## src/rtl/prog_uart_loader.sv

```systemverilog
// Boot loader: UART magic-word hunt, length-prefixed image streamed to memory.
// Optional PROG_CHECKSUM_EN adds a trailing wrapping-sum word check (state CSUM).
module prog_uart_loader #(
    parameter int unsigned BAUD_DIV    = 868,
    parameter logic [31:0] PROG_MAGIC  = 32'h50524F47,
    parameter logic [31:0] BASE_ADDR   = 32'h4000_0000,
    parameter logic [31:0] MAX_WORDS   = 32'd32768,
    parameter logic [31:0] TIMEOUT_CYC = 32'd10_000_000
) (
    input  logic        clk_i,
    input  logic        rst_ni,
    input  logic        prog_rx_i,
    output logic        prog_mode_o,
    output logic        core_rst_no,
    output logic        mem_valid_o,
    input  logic        mem_ready_i,
    output logic [31:0] mem_addr_o,
    output logic [31:0] mem_wdata_o,
    output logic        load_err_o
);
    localparam int BW = $clog2(BAUD_DIV);
    localparam logic [BW-1:0] BAUD_LAST = BW'(BAUD_DIV - 1);
    localparam logic [BW-1:0] BAUD_HALF = BW'(BAUD_DIV / 2);

    typedef enum logic [2:0] {
        S_IDLE, S_LEN, S_DATA, S_DONE, S_CSUM
    } state_t;

`ifdef PROG_CHECKSUM_EN
    localparam state_t AFTER_DATA = S_CSUM;
`else
    localparam state_t AFTER_DATA = S_DONE;
`endif

    logic          r_rx_s1, r_rx_s2, r_rx_d;
    logic          r_busy;
    logic [BW-1:0] r_baud;
    logic [3:0]    r_bit;
    logic [7:0]    r_rx_sh;
    logic          r_stb, r_ferr;

    state_t        r_state, w_next;
    logic [31:0]   r_sr;
    logic [1:0]    r_bcnt;
    logic [31:0]   r_to;
    logic [31:0]   r_rem;
    logic          r_mem_valid;
    logic [31:0]   r_mem_addr, r_mem_wdata;
    logic          r_err, r_hold, r_run;

    logic          w_fall, w_word_done, w_magic, w_hs;
    logic          w_active, w_timeout, w_len_ok, w_overrun;
    logic          w_csum_bad;
    logic [31:0]   w_sr_nxt;

    assign w_fall      = r_rx_d & ~r_rx_s2;
    assign w_sr_nxt    = {r_rx_sh, r_sr[31:8]};
    assign w_word_done = r_stb & (r_bcnt == 2'd3);
    assign w_magic     = r_stb & (r_state == S_IDLE) & (w_sr_nxt == PROG_MAGIC);
    assign w_hs        = r_mem_valid & mem_ready_i;
    assign w_active    = (r_state == S_LEN) | (r_state == S_DATA) | (r_state == S_CSUM);
    assign w_timeout   = w_active & ~r_stb & ~r_mem_valid
                       & (r_to == TIMEOUT_CYC - 32'd1);
    assign w_len_ok    = (w_sr_nxt != 32'd0) & (w_sr_nxt <= MAX_WORDS);
    assign w_overrun   = (r_state == S_DATA) & w_word_done & r_mem_valid;

`ifdef PROG_CHECKSUM_EN
    logic [31:0] r_csum;
    assign w_csum_bad = (r_state == S_CSUM) & w_word_done & (w_sr_nxt != r_csum);
    always_ff @(posedge clk_i or negedge rst_ni) begin
        if (!rst_ni) begin
            r_csum <= 32'd0;
        end else if (r_state == S_LEN) begin
            r_csum <= 32'd0;
        end else if (r_state == S_DATA && w_word_done && !r_mem_valid) begin
            r_csum <= r_csum + w_sr_nxt;
        end
    end
`else
    assign w_csum_bad = 1'b0;
`endif

    // 2-FF synchronizer, then a mid-bit sampling 8N1 receiver
    always_ff @(posedge clk_i or negedge rst_ni) begin
        if (!rst_ni) begin
            r_rx_s1 <= 1'b1;
            r_rx_s2 <= 1'b1;
            r_rx_d  <= 1'b1;
            r_busy  <= 1'b0;
            r_baud  <= '0;
            r_bit   <= 4'd0;
            r_rx_sh <= 8'd0;
            r_stb   <= 1'b0;
            r_ferr  <= 1'b0;
        end else begin
            r_rx_s1 <= prog_rx_i;
            r_rx_s2 <= r_rx_s1;
            r_rx_d  <= r_rx_s2;
            r_stb   <= 1'b0;
            r_ferr  <= 1'b0;
            if (!r_busy) begin
                if (w_fall) begin
                    r_busy <= 1'b1;
                    r_baud <= '0;
                    r_bit  <= 4'd0;
                end
            end else begin
                if (r_baud == BAUD_LAST) begin
                    r_baud <= '0;
                    r_bit  <= r_bit + 4'd1;
                end else begin
                    r_baud <= r_baud + 1'b1;
                end
                if (r_baud == BAUD_HALF) begin
                    if (r_bit == 4'd0) begin
                        if (r_rx_s2) r_busy <= 1'b0;
                    end else if (r_bit == 4'd9) begin
                        r_busy <= 1'b0;
                        r_stb  <= r_rx_s2;
                        r_ferr <= ~r_rx_s2;
                    end else begin
                        r_rx_sh <= {r_rx_s2, r_rx_sh[7:1]};
                    end
                end
            end
        end
    end

    always_ff @(posedge clk_i or negedge rst_ni) begin
        if (!rst_ni) r_state <= S_IDLE;
        else         r_state <= w_next;
    end

    always_comb begin
        w_next = r_state;
        unique case (r_state)
            S_IDLE: if (w_magic) w_next = S_LEN;
            S_LEN: begin
                if (w_timeout) w_next = S_IDLE;
                else if (w_word_done) begin
                    if (w_sr_nxt == 32'd0)       w_next = AFTER_DATA;
                    else if (w_sr_nxt > MAX_WORDS) w_next = S_IDLE;
                    else                          w_next = S_DATA;
                end
            end
            S_DATA: begin
                if (w_timeout) w_next = S_IDLE;
                else if (w_hs && r_rem == 32'd1) w_next = AFTER_DATA;
            end
            S_CSUM: begin
                if (w_timeout) w_next = S_IDLE;
                else if (w_word_done) w_next = w_csum_bad ? S_IDLE : S_DONE;
            end
            S_DONE:  w_next = S_IDLE;
            default: w_next = S_IDLE;
        endcase
    end

    always_comb begin
        prog_mode_o = w_active | r_hold;
        core_rst_no = r_run & ~(w_active | r_hold);
        mem_valid_o = r_mem_valid;
        mem_addr_o  = r_mem_addr;
        mem_wdata_o = r_mem_wdata;
        load_err_o  = r_err;
    end

    always_ff @(posedge clk_i or negedge rst_ni) begin
        if (!rst_ni) begin
            r_sr        <= 32'd0;
            r_bcnt      <= 2'd0;
            r_to        <= 32'd0;
            r_rem       <= 32'd0;
            r_mem_valid <= 1'b0;
            r_mem_addr  <= 32'd0;
            r_mem_wdata <= 32'd0;
            r_err       <= 1'b0;
            r_hold      <= 1'b0;
            r_run       <= 1'b0;
        end else begin
            r_run <= 1'b1;
            if (r_stb) r_sr <= w_sr_nxt;
            if (w_next != r_state) r_bcnt <= 2'd0;
            else if (r_stb)        r_bcnt <= r_bcnt + 2'd1;
            if (!w_active || r_stb || r_mem_valid || w_next != r_state)
                r_to <= 32'd0;
            else
                r_to <= r_to + 32'd1;
            if (r_state == S_LEN && w_word_done && w_len_ok) begin
                r_mem_addr <= BASE_ADDR;
                r_rem      <= w_sr_nxt;
            end
            if (w_hs) begin
                r_mem_valid <= 1'b0;
                r_mem_addr  <= r_mem_addr + 32'd4;
                r_rem       <= r_rem - 32'd1;
            end
            if (r_state == S_DATA && w_word_done && !r_mem_valid) begin
                r_mem_valid <= 1'b1;
                r_mem_wdata <= w_sr_nxt;
            end
            if (w_magic) begin
                r_err  <= 1'b0;
                r_hold <= 1'b0;
            end else begin
                if ((r_ferr && r_state != S_IDLE) || w_overrun || w_timeout
                    || w_csum_bad
                    || (r_state == S_LEN && w_word_done && w_sr_nxt > MAX_WORDS))
                    r_err <= 1'b1;
                if (w_csum_bad) r_hold <= 1'b1;
            end
        end
    end
endmodule

```

## config.mk

```make
export PLATFORM = ihp-sg13g2
export DESIGN_NAME = prog_uart_loader
export DESIGN_NICKNAME = d
export VERILOG_FILES = /design/src/rtl/prog_uart_loader.sv
export SDC_FILE = /design/constraint.sdc
export NUM_CORES = 1
export LEC_CHECK = 0
export BUFFER_PORTS_ARGS = -buffer_cell sg13g2_buf_2
export CAP_MARGIN = 5
export CORE_MARGIN = 22
export CORE_UTILIZATION = 45
export DETAILED_ROUTE_END_ITERATION = 6
export PLACE_DENSITY = 0.73
export SYNTH_ARGS = -nofsm -noshare
export SYNTH_HDL_FRONTEND = slang
export SYNTH_SLANG_ARGS = --single-unit
export TNS_END_PERCENT = 1
```

## constraint.sdc

```tcl
create_clock -name clk_i -period 3.04 [get_ports clk_i]
set_clock_uncertainty 0.05 [all_clocks]
set_input_delay 0.608 -clock clk_i [delete_from_list [all_inputs] [get_ports clk_i]]
set_output_delay 0.608 -clock clk_i [all_outputs]
set_load 0.005 [all_outputs]
```

## ihp-sg13g2_excerpts/config.mk

```make
# Excerpt of ihp-sg13g2/config.mk
# The design's config.mk overrides what is set with ?=.
export DONT_USE_CELLS += \
sg13g2_lgcp_1 \
sg13g2_sighold \
sg13g2_slgcp_1 \
sg13g2_dfrbp_2
export IO_PLACER_V ?= Metal2
export IO_PLACER_H ?= Metal3
export CORE_MARGIN ?= 17.5
export PLACE_DENSITY ?= 0.65
export MIN_ROUTING_LAYER    ?= Metal2
export MAX_ROUTING_LAYER    ?= Metal5
```

## ihp-sg13g2_excerpts/tech.lef

```lef
# Excerpt of ihp-sg13g2/lef/sg13g2_tech.lef
LAYER Metal2
  TYPE ROUTING ;
  DIRECTION VERTICAL ;
  PITCH 0.48 ;
  WIDTH 0.20 ;
END Metal2
LAYER Metal3
  TYPE ROUTING ;
  DIRECTION HORIZONTAL ;
  PITCH 0.42 ;
  WIDTH 0.20 ;
END Metal3
LAYER Metal4
  TYPE ROUTING ;
  DIRECTION VERTICAL ;
  PITCH 0.48 ;
  WIDTH 0.20 ;
END Metal4
LAYER Metal5
  TYPE ROUTING ;
  DIRECTION HORIZONTAL ;
  PITCH 0.42 ;
  WIDTH 0.20 ;
END Metal5
# Excerpt of ihp-sg13g2/lef/sg13g2_stdcell.lef
SITE CoreSite
  CLASS CORE ;
  SIZE 0.48 BY 3.78 ;
END CoreSite
```

## ihp-sg13g2_excerpts/setRC.tcl

```tcl
# Excerpt of ihp-sg13g2/setRC.tcl
# kohm/um and pF/um, for estimates until the routed wires are extracted.
set_layer_rc -layer Metal2 -resistance 2.53519E-03 -capacitance 1.69121E-04
set_layer_rc -layer Metal3 -resistance 1.54329E-03 -capacitance 1.82832E-04
set_layer_rc -layer Metal4 -resistance 6.31424E-04 -capacitance 1.66454E-04
set_layer_rc -layer Metal5 -resistance 6.84051E-04 -capacitance 8.57431E-05
set_wire_rc -signal -resistance 2.07259E-03 -capacitance 1.73072E-04
set_wire_rc -clock -resistance 2.48603E-03 -capacitance 1.44812E-04
```

## ihp-sg13g2_excerpts/cells.lib

```liberty
/* Parts of the Liberty data used for synthesis and timing (excerpt, values as in the source).
   Cells: for some kinds of gate, the type with the most total area after synthesis of run 1. It
   also covers part of the worst setup path after layout of run 1. Delay tables are given for some
   arcs of that path. Other cells, attributes and tables are omitted. */
/* ihp-sg13g2/lib/sg13g2_stdcell_typ_1p20V_25C.lib */
library (sg13g2_stdcell_typ_1p20V_25C) {
  delay_model : table_lookup;
  capacitive_load_unit (1,pf);
  leakage_power_unit : "1pW";
  time_unit : "1ns";
  voltage_unit : "1V";
  nom_temperature : 25;
  nom_voltage : 1.2;
  operating_conditions (sg13g2_stdcell_typ_1p20V_25C) {
    process : 1;
    temperature : 25;
    voltage : 1.2;
  }
  lu_table_template (TIMING_DELAY_7x7ds1) {
    variable_1 : input_net_transition;
    variable_2 : total_output_net_capacitance;
  }
  cell (sg13g2_buf_1) {
    area : 7.2576;
    pin (X) {
      direction : "output";
      function : "A";
      timing () {
        related_pin : "A";
        timing_sense : positive_unate;
        timing_type : combinational;
        cell_fall (TIMING_DELAY_7x7ds1) {
          index_1 ("0.0186, 0.0966, 0.174, 0.3294, 0.6408, 1.263, 2.5074");
          index_2 ("0.001, 0.0234, 0.039, 0.0648, 0.108, 0.18, 0.3");
          values ( \
            "0.0526983, 0.107891, 0.142774, 0.200168, 0.296146, 0.455843, 0.722237", \
            "0.0854813, 0.142136, 0.177085, 0.234525, 0.330515, 0.491617, 0.756459", \
            "0.105421, 0.163464, 0.198522, 0.256115, 0.352066, 0.511884, 0.778005", \
            "0.132725, 0.194589, 0.229552, 0.287209, 0.383192, 0.54323, 0.809102", \
            "0.16867, 0.237272, 0.27227, 0.32979, 0.425438, 0.585066, 0.851331", \
            "0.212305, 0.292907, 0.329177, 0.387075, 0.482603, 0.641712, 0.908017", \
            "0.262584, 0.362418, 0.402889, 0.463657, 0.559591, 0.719389, 0.985341" \
          );
        }
      }
    }
    pin (A) {
      direction : "input";
      capacitance : 0.00226339;
      rise_capacitance : 0.00229273;
      fall_capacitance : 0.00223405;
    }
  }
  cell (sg13g2_dfrbpq_1) {
    area : 48.9888;
    cell_leakage_power : 510.516;
    pin (Q) {
      direction : "output";
      function : "IQ";
      timing () {
        related_pin : "CLK";
        timing_sense : non_unate;
        timing_type : rising_edge;
        cell_fall (TIMING_DELAY_7x7ds1) {
          index_1 ("0.0186, 0.0966, 0.174, 0.3294, 0.6408, 1.263, 2.5074");
          index_2 ("0.001, 0.0234, 0.039, 0.0648, 0.108, 0.18, 0.3");
          values ( \
            "0.154285, 0.209118, 0.243731, 0.300859, 0.396453, 0.555453, 0.820278", \
            "0.191894, 0.246853, 0.281603, 0.338701, 0.434144, 0.593605, 0.857955", \
            "0.217177, 0.272107, 0.306819, 0.363899, 0.459339, 0.618299, 0.883161", \
            "0.253708, 0.308658, 0.343414, 0.400468, 0.495945, 0.654813, 0.919667", \
            "0.304544, 0.359502, 0.394272, 0.451322, 0.546755, 0.705678, 0.97054", \
            "0.373717, 0.428682, 0.463415, 0.520528, 0.615938, 0.774976, 1.03977", \
            "0.460282, 0.51517, 0.549932, 0.607023, 0.702482, 0.861511, 1.12629" \
          );
        }
      }
    }
    pin (CLK) {
      direction : "input";
      capacitance : 0.00276968;
      rise_capacitance : 0.00296935;
      fall_capacitance : 0.00253673;
    }
    pin (D) {
      direction : "input";
      capacitance : 0.00141962;
      rise_capacitance : 0.00140953;
      fall_capacitance : 0.00142972;
    }
    pin (RESET_B) {
      direction : "input";
      capacitance : 0.00508666;
      rise_capacitance : 0.00509659;
      fall_capacitance : 0.00507838;
    }
    ff (IQ,IQN) {
      clear : "RESET_B'";
      clocked_on : "CLK";
      next_state : "D";
    }
  }
  cell (sg13g2_mux2_1) {
    area : 18.144;
    cell_leakage_power : 246.339;
    pin (X) {
      direction : "output";
      function : "(!S*A0)+(S*A1)";
    }
    pin (A0) {
      direction : "input";
      capacitance : 0.00278055;
      rise_capacitance : 0.00282301;
      fall_capacitance : 0.00273808;
    }
    pin (A1) {
      direction : "input";
      capacitance : 0.00288461;
      rise_capacitance : 0.0029269;
      fall_capacitance : 0.00284232;
    }
    pin (S) {
      direction : "input";
      capacitance : 0.00505031;
      rise_capacitance : 0.00509659;
      fall_capacitance : 0.00500403;
    }
  }
  cell (sg13g2_o21ai_1) {
    area : 9.072;
    cell_leakage_power : 126.64;
    pin (Y) {
      direction : "output";
      function : "!((A1+A2)*B1)";
      timing () {
        related_pin : "A1";
        timing_sense : negative_unate;
        timing_type : combinational;
        cell_rise (TIMING_DELAY_7x7ds1) {
          index_1 ("0.0186, 0.0966, 0.174, 0.3294, 0.6408, 1.263, 2.5074");
          index_2 ("0.001, 0.0234, 0.039, 0.0648, 0.108, 0.18, 0.3");
          values ( \
            "0.0668415, 0.223627, 0.330984, 0.508018, 0.804765, 1.29807, 2.12143", \
            "0.0953483, 0.256032, 0.363672, 0.540956, 0.837477, 1.33134, 2.15476", \
            "0.113884, 0.283765, 0.391799, 0.569293, 0.86581, 1.36012, 2.18272", \
            "0.14018, 0.334521, 0.447091, 0.626565, 0.923634, 1.41808, 2.24234", \
            "0.177062, 0.419033, 0.545726, 0.737104, 1.04045, 1.5361, 2.35958", \
            "0.230108, 0.545586, 0.69841, 0.92049, 1.25197, 1.76604, 2.59242", \
            "0.311662, 0.729801, 0.929623, 1.20332, 1.59581, 2.17108, 3.04503" \
          );
        }
      }
    }
    pin (A1) {
      direction : "input";
      capacitance : 0.00337155;
      rise_capacitance : 0.00346418;
      fall_capacitance : 0.00327892;
    }
    pin (A2) {
      direction : "input";
      capacitance : 0.0033406;
      rise_capacitance : 0.00352754;
      fall_capacitance : 0.00315366;
    }
    pin (B1) {
      direction : "input";
      capacitance : 0.00320963;
      rise_capacitance : 0.00329962;
      fall_capacitance : 0.00311964;
    }
  }
}
```

# The excerpt's cells in the synthesized netlist of run 1
[synth_cell_usage]
columns = ["cell", "count", "total_area_um2"]
rows = [
  ["dfrbpq_1", 186, 9111.9],
  ["mux2_1", 67, 1215.6],
  ["o21ai_1", 85, 771.1],
  ["buf_1", 40, 290.3],
  ["other types (30)", 532, 5196.1],
  ["total", 910, 16585.1],
]

# Cell delays on the worst setup path of the routed design of run 1
# With extracted wires. A load is pins plus wire; the timer also models wire resistance, so a delay can differ from the table's value at that load.
[layout_path_start]
path_kind = "flip-flop to flip-flop"
launch_clock_arrival_ns = 0.3718
[layout_path_arcs]
columns = ["cell", "arc", "edge_in_out", "wire_delay_in_ns", "input_slew_ns", "load_cap_pF", "cell_delay_ns", "t_out_ns"]
rows = [
  ["dfrbpq_1", "CLK to Q", "rise to fall", 0.0000, 0.0259, 0.0350, 0.2381, 0.6099],
  ["nor4_2", "C to Y", "fall to rise", 0.0006, 0.1125, 0.0078, 0.1596, 0.7701],
  ["nand3_1", "C to Y", "rise to fall", 0.0001, 0.1311, 0.0169, 0.1936, 0.9638],
  ["o21ai_1", "A2 to Y", "fall to rise", 0.0003, 0.1641, 0.0216, 0.2684, 1.2324],
  ["nand3_1", "A to Y", "rise to fall", 0.0002, 0.2510, 0.0472, 0.4310, 1.6636],
  ["and2_1", "B to X", "fall to fall", 0.0012, 0.4143, 0.0277, 0.2405, 1.9053],
  ["buf_1", "A to X", "fall to fall", 0.0003, 0.0962, 0.0319, 0.1607, 2.0664],
  ["buf_1", "A to X", "fall to fall", 0.0005, 0.1047, 0.0419, 0.1853, 2.2521],
  ["o21ai_1", "A1 to Y", "fall to rise", 0.0009, 0.1348, 0.0056, 0.1382, 2.3913],
  ["o21ai_1", "B1 to Y", "rise to fall", 0.0000, 0.0977, 0.0016, 0.0547, 2.4461],
]
[layout_capture]
arrival_time_ns = 2.4461
t_required_ns = 3.2420
setup_slack_ns = 0.7960

==> metrics.yaml, run 1 <==
finish:
  stdcell_area_um2: 18600
  finalNonFillerCells: 1032
  num_antenna_cells: 0
  syn2layout_area_growth_pct: 12.1
  post-route-util_pct: 51.4
  fin_nets: 1032
  drive_gt1_share_pct: 13.0
placement:
  numPortBuffers: 69
  dp_slack_ns: 0.772
  place_area_um2: 17100
  dpl.hpwl_um: 20700
  post-place-cells: 977
  gp_congestion: 0.513
run:
  drv_cap: 0
yosys:
  synth_top_area_share_pct: 54.9
  avgSynthCellArea_um2: 18.2
  synthFlopType: "dfrbpq_1"
  synth_area_leaders: "dfrbpq_1 55%, mux2_1 7.3%, o21ai_1 4.6%"
  ys_seq_elements: 186
  synth_top_cell_by_area: "dfrbpq_1"
  ys_seq_area_share_pct: 54.9
  ys_types: 34
  yosys_warnings: 1
  synth_common_cells: "186 x dfrbpq_1, 85 x o21ai_1, 81 x nor2_1"
  syn_area_um2: 16600
  yosysMostFrequentCell: "dfrbpq_1"
  netlist_instances: 910
global_routing:
  overflow: 0
  grt_pass1_wl_um: 44300
  grt_pass1_vias: 6858
  antenna_found_initial: 0
  grt_max_degree: 17
  grt_util_all_layers_pct: 6.68
clock_tree:
  postCtsHoldBufs: 0
  cts_root_buf: "buf_8"
  cts_setup_buffers: 0
  cts-htree-levels: 5
  clkSinkCount: 186
  cts_tree: "done"
  post_cts_resized: 0
  clk_pin_slew_ns: 0.03
  clk_latency_ns: 0.38
  clock_path_buffers: 3
  cts_buffers: 49
detailed_routing:
  wirelength_um: 28100
  wl_metal4_um: 579
  num_vias: 6834
  drc: 0
  ant_nets: 0
  post_drt_via_cell_ratio: 6.62
  wl_per_cell_um: 27.2
  metal3WireLength_um: 12500
  firstDrtPassIters: 4
  wl_metal2_um: 15000
  drt_iter0_markers: 348
status:
  violations: "max-fanout violations"
  status: "finished, violations left"
timing:
  drv_fanout: 1
  layout_setup_ws_ns: 0.796
  tightest_slew_ns: 0.529
  hold_viol: 0
  finalSetupViolCount: 0
  tns_ns: 0
  period_share_pct: 73.8
  rsz0062_at_grt: "false"
  hold_slack_ns: 0.147
  slew_headroom_pct: 78.9
  layout_min_cycle_time_ns: 2.24
  slew_viol_final: 0
  fmax_ghz: 0.446
pwr:
  power_mw: 5.78
  power_leakage_nw: 1220
  power_density_nw_per_um2: 311
  peakVddDrop_mv: 4.78
floorplan:
  rows: 50
  start_util_pct: 45.8
  core_um2: 36200
  die_h_um: 236
  ios: 72
  die_w_um: 236
  n_tap_cell: 0
  dieArea_um2: 55700
critical_path:
  critPathMaxFanout: 8
  crit_arrival_ns: 2.45
  worstPathCellList: "nor4_2 -> nand3_1 -> o21ai_1 -> nand3_1 -> and2_1 -> buf_1 -> buf_1 -> o21ai_1 -> o21ai_1"
  critical_path_class: "flip-flop to flip-flop"
  cp_common_cell: "o21ai_1"
  rr_endpoint: "mem_addr_o[13]"
  cp-startpoint: "r_sr[16]"
  crit_end: "mem_addr_o[13]"
  reg2reg_depth: 9
  critPathRequiredTime_ns: 3.24
  cp_slowest_cell: "nand3_1"
  rrSetupSlack_ns: 0.80
  setup.worst_path.end_class: "flip-flop"
  crit_path_start_kind: "flip-flop"
  r2r_start: "r_sr[16]"
  cp_slowest_stage_delay_ns: 0.43
hold_path:
  min_path_type: "flip-flop to flip-flop"
-- power breakdown --
part           total (mW)  internal (mW)  switching, mW
registers            3.36           3.33         0.0339
logic              0.0976         0.0354         0.0621
clock network        2.32           1.57          0.749
total                5.78           4.93          0.845
-- metal layers --
| layer | GRT usage (%) | part of all wire [%] | vias up |
|---|---|---|---|
| Metal1 | - | - | 3563 |
| Metal2 | 16.7 | 53 | 3141 |
| Metal3 | 10.7 | 45 | 128 |
| Metal4 | 0.0318 | 2.1 | 2 |
| Metal5 | 0 | 0.0036 | - |
-- layout make-up --
type                       count  area [µm²]
fill                        1957       17600
tie                            3        21.8
multi-input combinational    622        6640
clock inverter                 6        32.7
timing repair buffer         134        1100
clock buffer                  49        1500
inverter                      32         174
sequential                   186        9110
-- cell families (layout without fill, tap and decap cells) --
logic type                count (synthesis)  after routing  share of synthesized area (%)
AOI/OAI and AO/OA                       143            143                           8.24
xor gates and xnor gates                 43             43                           3.76
buffers and inverters                   100            221                           4.91
DFF                                     186            186                           54.9
muxes                                    67             67                           7.33
other                                     2              3                         0.0875
and+or+nand+nor                         369            369                           20.7
-- flip-flops by register name (all words and copies together) (netlist names) --
register	count
r_rem	32
r_stb	1
r_rx_s2	1
r_busy	1
r_ferr	1
r_bcnt	2
mem_valid_o	1
mem_addr_o	30
r_run	1
r_bit	4
r_baud	10
r_rx_sh	8
load_err_o	1
r_rx_s1	1
r_state	3
mem_wdata_o	32
r_sr	24
r_rx_d	1
r_to	32
-- placed cells by master (no fill, tap or decap), types with 24 or more instances in the layout --
master,Yosys,routed
a21oi_1,36,36
buf_1,40,64
buf_2,17,70
buf_8,4,33
dfrbpq_1,186,186
inv_1,32,38
mux2_1,67,67
nand2_1,59,59
nand3_1,63,63
nand4_1,24,24
nor2_1,81,81
nor3_1,29,29
o21ai_1,85,85
xor2_1,27,27
-- critical path, delay by kind of cell (launching register included) --
family / cells / cell delay, ns
AOI/OAI and AO/OA: 3 / 0.46
buffers and inverters: 2 / 0.35
DFF: 1 / 0.24
and+or+nand+nor: 4 / 1.02
-- worst min path at each step --
stage,start,end,slack (ns),depth (start not counted)
after global routing,r_rx_s1,r_rx_s2,0.15,0
after floorplan,r_rx_s1,r_rx_s2,0.13,0
after global placement,r_rx_s1,r_rx_s2,0.14,0
after CTS,r_rx_s1,r_rx_s2,0.15,0
after detailed placement,r_rx_s1,r_rx_s2,0.14,0
final,r_rx_s1,r_rx_s2,0.15,0
Note: power is estimated with default switching activity, not from simulation.
==> run 2: changes to the inputs <==
--- a/config.mk
+++ b/config.mk
@@ -10,7 +10,7 @@
 export CORE_MARGIN = 22
 export CORE_UTILIZATION = 45
 export DETAILED_ROUTE_END_ITERATION = 6
-export PLACE_DENSITY = 0.73
+export PLACE_DENSITY = 0.76
 export SYNTH_ARGS = -nofsm -noshare
 export SYNTH_HDL_FRONTEND = slang
 export SYNTH_SLANG_ARGS = --single-unit
==> constraint.sdc (replaced) <==
create_clock -name clk_i -period 2 [get_ports clk_i]
set_clock_uncertainty 0.05 [all_clocks]
set_input_delay 0.4 -clock clk_i [delete_from_list [all_inputs] [get_ports clk_i]]
set_output_delay 0.4 -clock clk_i [all_outputs]
set_load 0.005 [all_outputs]
==> run 2 against run 1 <==
Against the previous run: the run still ends with max-fanout violations unresolved; non-clock buffer count increased by 19; die area unchanged; power increased by 52%; first-iteration DRC count increased by 11%; register-to-register slack got worse by 0.64 ns; routed wire length increased by 0.11%; largest cell class unchanged; largest power group unchanged.
==> metrics.yaml, run 2 (same netlist as run 1, synthesis figures left out) <==
status:
  status: "finished, violations left"  # unchanged
  violations: "max-fanout violations"  # unchanged
global_routing:
  grt_max_degree: 17  # unchanged
  antenna_found_initial: 0  # unchanged
  grt_pass1_vias: 6672  # was 6858
  grt_util_all_layers_pct: 6.66  # was 6.68%
  grt_pass1_wl_um: 43800  # was 44300 µm
  overflow: 0  # unchanged
finish:
  num_antenna_cells: 0  # unchanged
  stdcell_area_um2: 18800  # was 18600 µm²
  final_common_cell: "dfrbpq_1"  # unchanged
  drive_gt1_share_pct: 13.7  # was 13.0%
  post-route-util_pct: 51.9  # was 51.4%
  syn2layout_area_growth_pct: 13.2  # was 12.1%
  fin_nets: 1051  # was 1032
  final_cell_mix: "186 x dfrbpq_1, 85 x o21ai_1, 81 x nor2_1"  # unchanged
pwr:
  power_density_nw_per_um2: 468  # was 311 nW/µm²
  peakVddDrop_mv: 10.4  # was 4.78 mV
  power_mw: 8.80  # was 5.78 mW
  power_leakage_nw: 1210  # was 1220 nW
critical_path:
  r2r_start: "r_to[0]"  # was r_sr[16]
  crit_path_start_kind: "flip-flop"  # unchanged
  critical_path_class: "flip-flop to flip-flop"  # unchanged
  critPathRequiredTime_ns: 2.20  # was 3.24 ns
  crit_arrival_ns: 2.05  # was 2.45 ns
  critPathMaxFanout: 6  # was 8
  cp-startpoint: "r_to[0]"  # was r_sr[16]
  setup.worst_path.end_class: "flip-flop"  # unchanged
placement:
  dpl.hpwl_um: 20400  # was 20700 µm
  dp_slack_ns: 0.120  # was 0.772 ns
  gp_congestion: 0.512  # was 0.513
  numPortBuffers: 69  # unchanged
  place_area_um2: 17200  # was 17100 µm²
detailed_routing:
  drc: 0  # unchanged
  ant_nets: 0  # unchanged
  firstDrtPassIters: 4  # unchanged
  wirelength_um: 28100  # about the same
  num_vias: 6896  # was 6834
  post_drt_via_cell_ratio: 6.56  # was 6.62
  wl_per_cell_um: 26.7  # was 27.2 µm
  drt_iter0_markers: 388  # was 348
clock_tree:
  clk_latency_ns: 0.38  # about the same
  postCtsHoldBufs: 0  # unchanged
  cts_root_buf: "buf_8"  # unchanged
  clock_path_buffers: 3  # unchanged
  clkSinkCount: 186  # unchanged
  clk_pin_slew_ns: 0.03  # about the same
  cts_buffers: 49  # unchanged
  cts-htree-levels: 5  # unchanged
  cts_tree: "done"  # unchanged
timing:
  layout_min_cycle_time_ns: 1.85  # was 2.24 ns
  period_share_pct: 92.4  # was 73.8%
  fmax_ghz: 0.541  # was 0.446 GHz
  tightest_slew_ns: 0.581  # was 0.529 ns
  rsz0062_at_grt: "true"  # was false
  drv_fanout: 1  # unchanged
  slew_viol_final: 0  # unchanged
  hold_slack_ns: 0.0863  # was 0.147 ns
  finalSetupViolCount: 0  # unchanged
  layout_setup_ws_ns: 0.152  # was 0.796 ns
  hold_viol: 0  # unchanged
  slew_headroom_pct: 76.8  # was 78.9%
floorplan:
  n_tap_cell: 0  # unchanged
  die_w_um: 236  # unchanged
  start_util_pct: 45.8  # unchanged
  ios: 72  # unchanged
  die_h_um: 236  # unchanged
  dieArea_um2: 55700  # unchanged
  rows: 50  # unchanged
  core_um2: 36200  # unchanged
hold_path:
  min_path_type: "primary input to flip-flop"  # was flip-flop to flip-flop
  min_from: "prog_rx_i"  # was r_rx_s1
run:
  drv_cap: 0  # unchanged
## run 2: cell count changes in the layout (fill, tap and decap cells not counted)
cell / delta
buf_8: +2
buf_1: +9
buf_4: +1
buf_2: +7
## run 2: final cells by class
class | count | area, µm²
timing repair buffer | 153 | 1290
tie | 3 | 21.8
multi-input combinational | 622 | 6640
fill | 1945 | 17400
clock inverter | 6 | 32.7
inverter | 32 | 174
clock buffer | 49 | 1500
sequential | 186 | 9110
## run 2: through the flow
step                      cells  setup TNS [ns]
after global routing       1051       -0.000732
final                      1051               0
after floorplan             911               0
after CTS                  1050               0
after detailed placement    995               0
after global placement      995               0
## run 2: path summary, 6_finish.rpt
path / endpoint / slack [ns] / cells after the start
setup / recovery: r_to[31] / 0.15 / 7
hold reg to reg: r_rx_s2 / 0.14 / 0
hold / removal: r_rx_s1 / 0.09 / 2
min in group asynchronous: r_bit[2] / 0.35 / 2
max in group asynchronous: load_err_o / 1.08 / 4
setup reg to reg: r_to[31] / 0.15 / 7
## run 2: worst max-delay path, cell delays in order (launching register included)
cell,delay [ns]
dfrbpq_1,0.22
and4_1,0.26
and4_1,0.23
nand4_1,0.28
nor3_1,0.30
nand4_1,0.20
xor2_1,0.13
nor2_1,0.05
## run 2: repair_timing
item                       in CTS  in global routing
resized for setup               0                  0
setup endpoints to repair       0                 18
setup buffers                   0                  1
## run 2: report_power, final
part	internal, mW	switching (mW)	total (mW)
logic	0.0571	0.0942	0.151
clock network	2.38	1.15	3.53
registers	5.06	0.0488	5.11
## run 2: metal layers
metal	wire length, µm	global-route usage [%]	up-vias	share of wire [%]
Metal1	-	-	3582	-
Metal2	14600	16.7	3157	52
Metal3	12500	10.5	157	44
Metal4	955	0.127	0	3.4
Metal5	0	0	-	0
==> run 3: changes to the inputs <==
--- a/config.mk
+++ b/config.mk
@@ -11,6 +11,7 @@
 export CORE_UTILIZATION = 45
 export DETAILED_ROUTE_END_ITERATION = 6
 export PLACE_DENSITY = 0.76
+export RECOVER_POWER = 25
 export SYNTH_ARGS = -nofsm -noshare
 export SYNTH_HDL_FRONTEND = slang
 export SYNTH_SLANG_ARGS = --single-unit
==> constraint.sdc (replaced) <==
create_clock -name clk_i -period 2 [get_ports clk_i]
set_clock_uncertainty 0.05 [all_clocks]
set_input_delay 0.2 -clock clk_i [delete_from_list [all_inputs] [get_ports clk_i]]
set_output_delay 0.2 -clock clk_i [all_outputs]
set_load 0.005 [all_outputs]
==> run 3 against run 2 <==
Against the previous run: the flow still finishes with violations (max-fanout violations); combinational power hardly changed; sequential power hardly changed; worst setup slack worse by 0.012 ns; critical path type unchanged; highest routed layer is now Metal5.
==> metrics.yaml, run 3 (same netlist as run 1, synthesis figures left out) <==
critical_path:
  critPathTopFamily: "simple AND/OR/NAND/NOR gates"  # unchanged
  worstPathCellList: "nor4_2 -> nand3_1 -> o21ai_1 -> buf_1 -> nand4_1 -> buf_1 -> and2_1 -> a21oi_1"  # was and4_1 -> and4_1 -> nand4_1 -> nor3_1 -> nand4_1 -> xor2_1 -> nor2_1
  crit_path_start_kind: "flip-flop"  # unchanged
  setup.worst_path.end_class: "flip-flop"  # unchanged
  crit_arrival_ns: 2.05  # about the same
  critPathRequiredTime_ns: 2.19  # was 2.20 ns
  path_buf_inv: 2  # was 0
  cp_slowest_stage_delay_ns: 0.33  # was 0.30 ns
  critPathMaxFanout: 8  # was 6
  cp_common_cell: "buf_1"
  critical_path_class: "flip-flop to flip-flop"  # unchanged
  cp_slowest_cell: "nand4_1"  # was nor3_1
hold_path:
  min_path_type: "primary input to flip-flop"  # unchanged
detailed_routing:
  drc: 0  # unchanged
  firstDrtPassIters: 4  # unchanged
  wirelength_um: 28000  # was 28100 µm
  wl_per_cell_um: 26.5  # was 26.7 µm
  num_vias: 6901  # was 6896
  post_drt_via_cell_ratio: 6.54  # was 6.56
  ant_nets: 0  # unchanged
  drt_iter0_markers: 373  # was 388
run:
  drv_cap: 0  # unchanged
floorplan:
  die_h_um: 236  # unchanged
  core_um2: 36200  # unchanged
  die_w_um: 236  # unchanged
  start_util_pct: 45.8  # unchanged
  rows: 50  # unchanged
  dieArea_um2: 55700  # unchanged
  n_tap_cell: 0  # unchanged
  ios: 72  # unchanged
timing:
  hold_slack_ns: 0.0447  # was 0.0863 ns
  tns_ns: 0  # unchanged
  layout_min_cycle_time_ns: 1.86  # was 1.85 ns
  drv_fanout: 1  # unchanged
  period_share_pct: 93.0  # was 92.4%
  fmax_ghz: 0.538  # was 0.541 GHz
  slew_viol_final: 0  # unchanged
  finalSetupViolCount: 0  # unchanged
  hold_viol: 0  # unchanged
  slew_headroom_pct: 78.8  # was 76.8%
  tightest_slew_ns: 0.531  # was 0.581 ns
  layout_setup_ws_ns: 0.140  # was 0.152 ns
  rsz0062_at_grt: "true"  # unchanged
clock_tree:
  clk_pin_slew_ns: 0.03  # about the same
  cts_buffers: 49  # unchanged
  clkSinkCount: 186  # unchanged
  cts_tree: "done"  # unchanged
  cts-htree-levels: 5  # unchanged
  cts_root_buf: "buf_8"  # unchanged
  clk_latency_ns: 0.37  # was 0.38 ns
  clock_path_buffers: 3  # unchanged
pwr:
  power_density_nw_per_um2: 467  # was 468 nW/µm²
  peakVddDrop_mv: 13.8  # was 10.4 mV
  power_leakage_nw: 1220  # was 1210 nW
finish:
  final_cell_mix: "186 x dfrbpq_1, 85 x o21ai_1, 81 x nor2_1, 81 x buf_1, 70 x buf_2"  # was 186 x dfrbpq_1, 85 x o21ai_1, 81 x nor2_1
  num_antenna_cells: 0  # unchanged
  stdcell_area_um2: 18800  # about the same
  post-route-util_pct: 52.1  # was 51.9%
  fin_nets: 1056  # was 1051
  drive_gt1_share_pct: 13.3  # was 13.7%
  syn2layout_area_growth_pct: 13.6  # was 13.2%
  final_common_cell: "dfrbpq_1"  # unchanged
placement:
  place_area_um2: 17300  # was 17200 µm²
  numPortBuffers: 69  # unchanged
  dpl.hpwl_um: 20500  # was 20400 µm
  dp_slack_ns: 0.184  # was 0.120 ns
  gp_congestion: 0.518  # was 0.512
global_routing:
  grt_pass1_vias: 6919  # was 6672
  overflow: 0  # unchanged
  grt_util_all_layers_pct: 6.74  # was 6.66%
  grt_pass1_wl_um: 44800  # was 43800 µm
  antenna_found_initial: 0  # unchanged
  grt_max_degree: 17  # unchanged
status:
  violations: "max-fanout violations"  # unchanged
  status: "finished, violations left"  # unchanged
## run 3: report_power, final
part,switching (mW),internal [mW],total [mW]
Sequential,0.0517,5.06,5.11
Clock,1.15,2.38,3.53
Combinational,0.0943,0.0549,0.149
## run 3: per-layer routing
layer | track usage (%) | vias up | wire length (µm)
Metal5 | 0 | - | 4
Metal1 | - | 3601 | -
Metal2 | 16.9 | 3151 | 14800
Metal4 | 0 | 2 | 675
Metal3 | 10.8 | 147 | 12500
## run 3: path summary, 6_finish.rpt
check | startpoint | to | slack [ns] | depth (start not counted)
worst max-delay path | r_sr[8] | mem_addr_o[30] | 0.14 | 8
worst min-delay path | mem_ready_i | mem_valid_o | 0.04 | 3
worst max register to register | r_sr[8] | mem_addr_o[30] | 0.14 | 8
worst min register to register | r_rx_s1 | r_rx_s2 | 0.14 | 0
max in group asynchronous | rst_ni | mem_wdata_o[13] | 1.02 | 4
min in group asynchronous | rst_ni | r_rem[16] | 0.14 | 1
## run 3: repair_timing
| action | CTS | global route |
|---|---|---|
| resized for setup | 0 | 0 |
| hold buffers | 1 | 0 |
| setup endpoints to repair | 0 | 11 |
| endpoints found under the hold margin | 1 | 0 |
| setup buffers | 0 | 2 |
## run 3: worst register-to-register path, stage by stage (launching register included)
cell      delay (ns)
dfrbpq_1        0.21
nor4_2          0.18
nand3_1         0.25
o21ai_1         0.18
buf_1           0.15
nand4_1         0.33
buf_1           0.22
and2_1          0.11
a21oi_1         0.06
## run 3: layout make-up
cell class / instances / area [µm²]
Fill cell: 1894 / 17400
Sequential cell: 186 / 9110
Multi-Input combinational cell: 622 / 6640
Clock buffer: 49 / 1500
Timing Repair Buffer: 158 / 1350
Inverter: 32 / 174
Clock inverter: 6 / 32.7
Tie cell: 3 / 21.8
## run 3: metrics by stage
| stage | power [mW] | std cells |
|---|---|---|
| 2_1_floorplan | 5.23 | 911 |
| 3_3_place_gp | 5.30 | 998 |
| 3_5_place_dp | 5.30 | 998 |
| 4_1_cts | 8.83 | 1054 |
| 5_1_grt | 9.01 | 1056 |
| 6_report | 8.80 | 1056 |
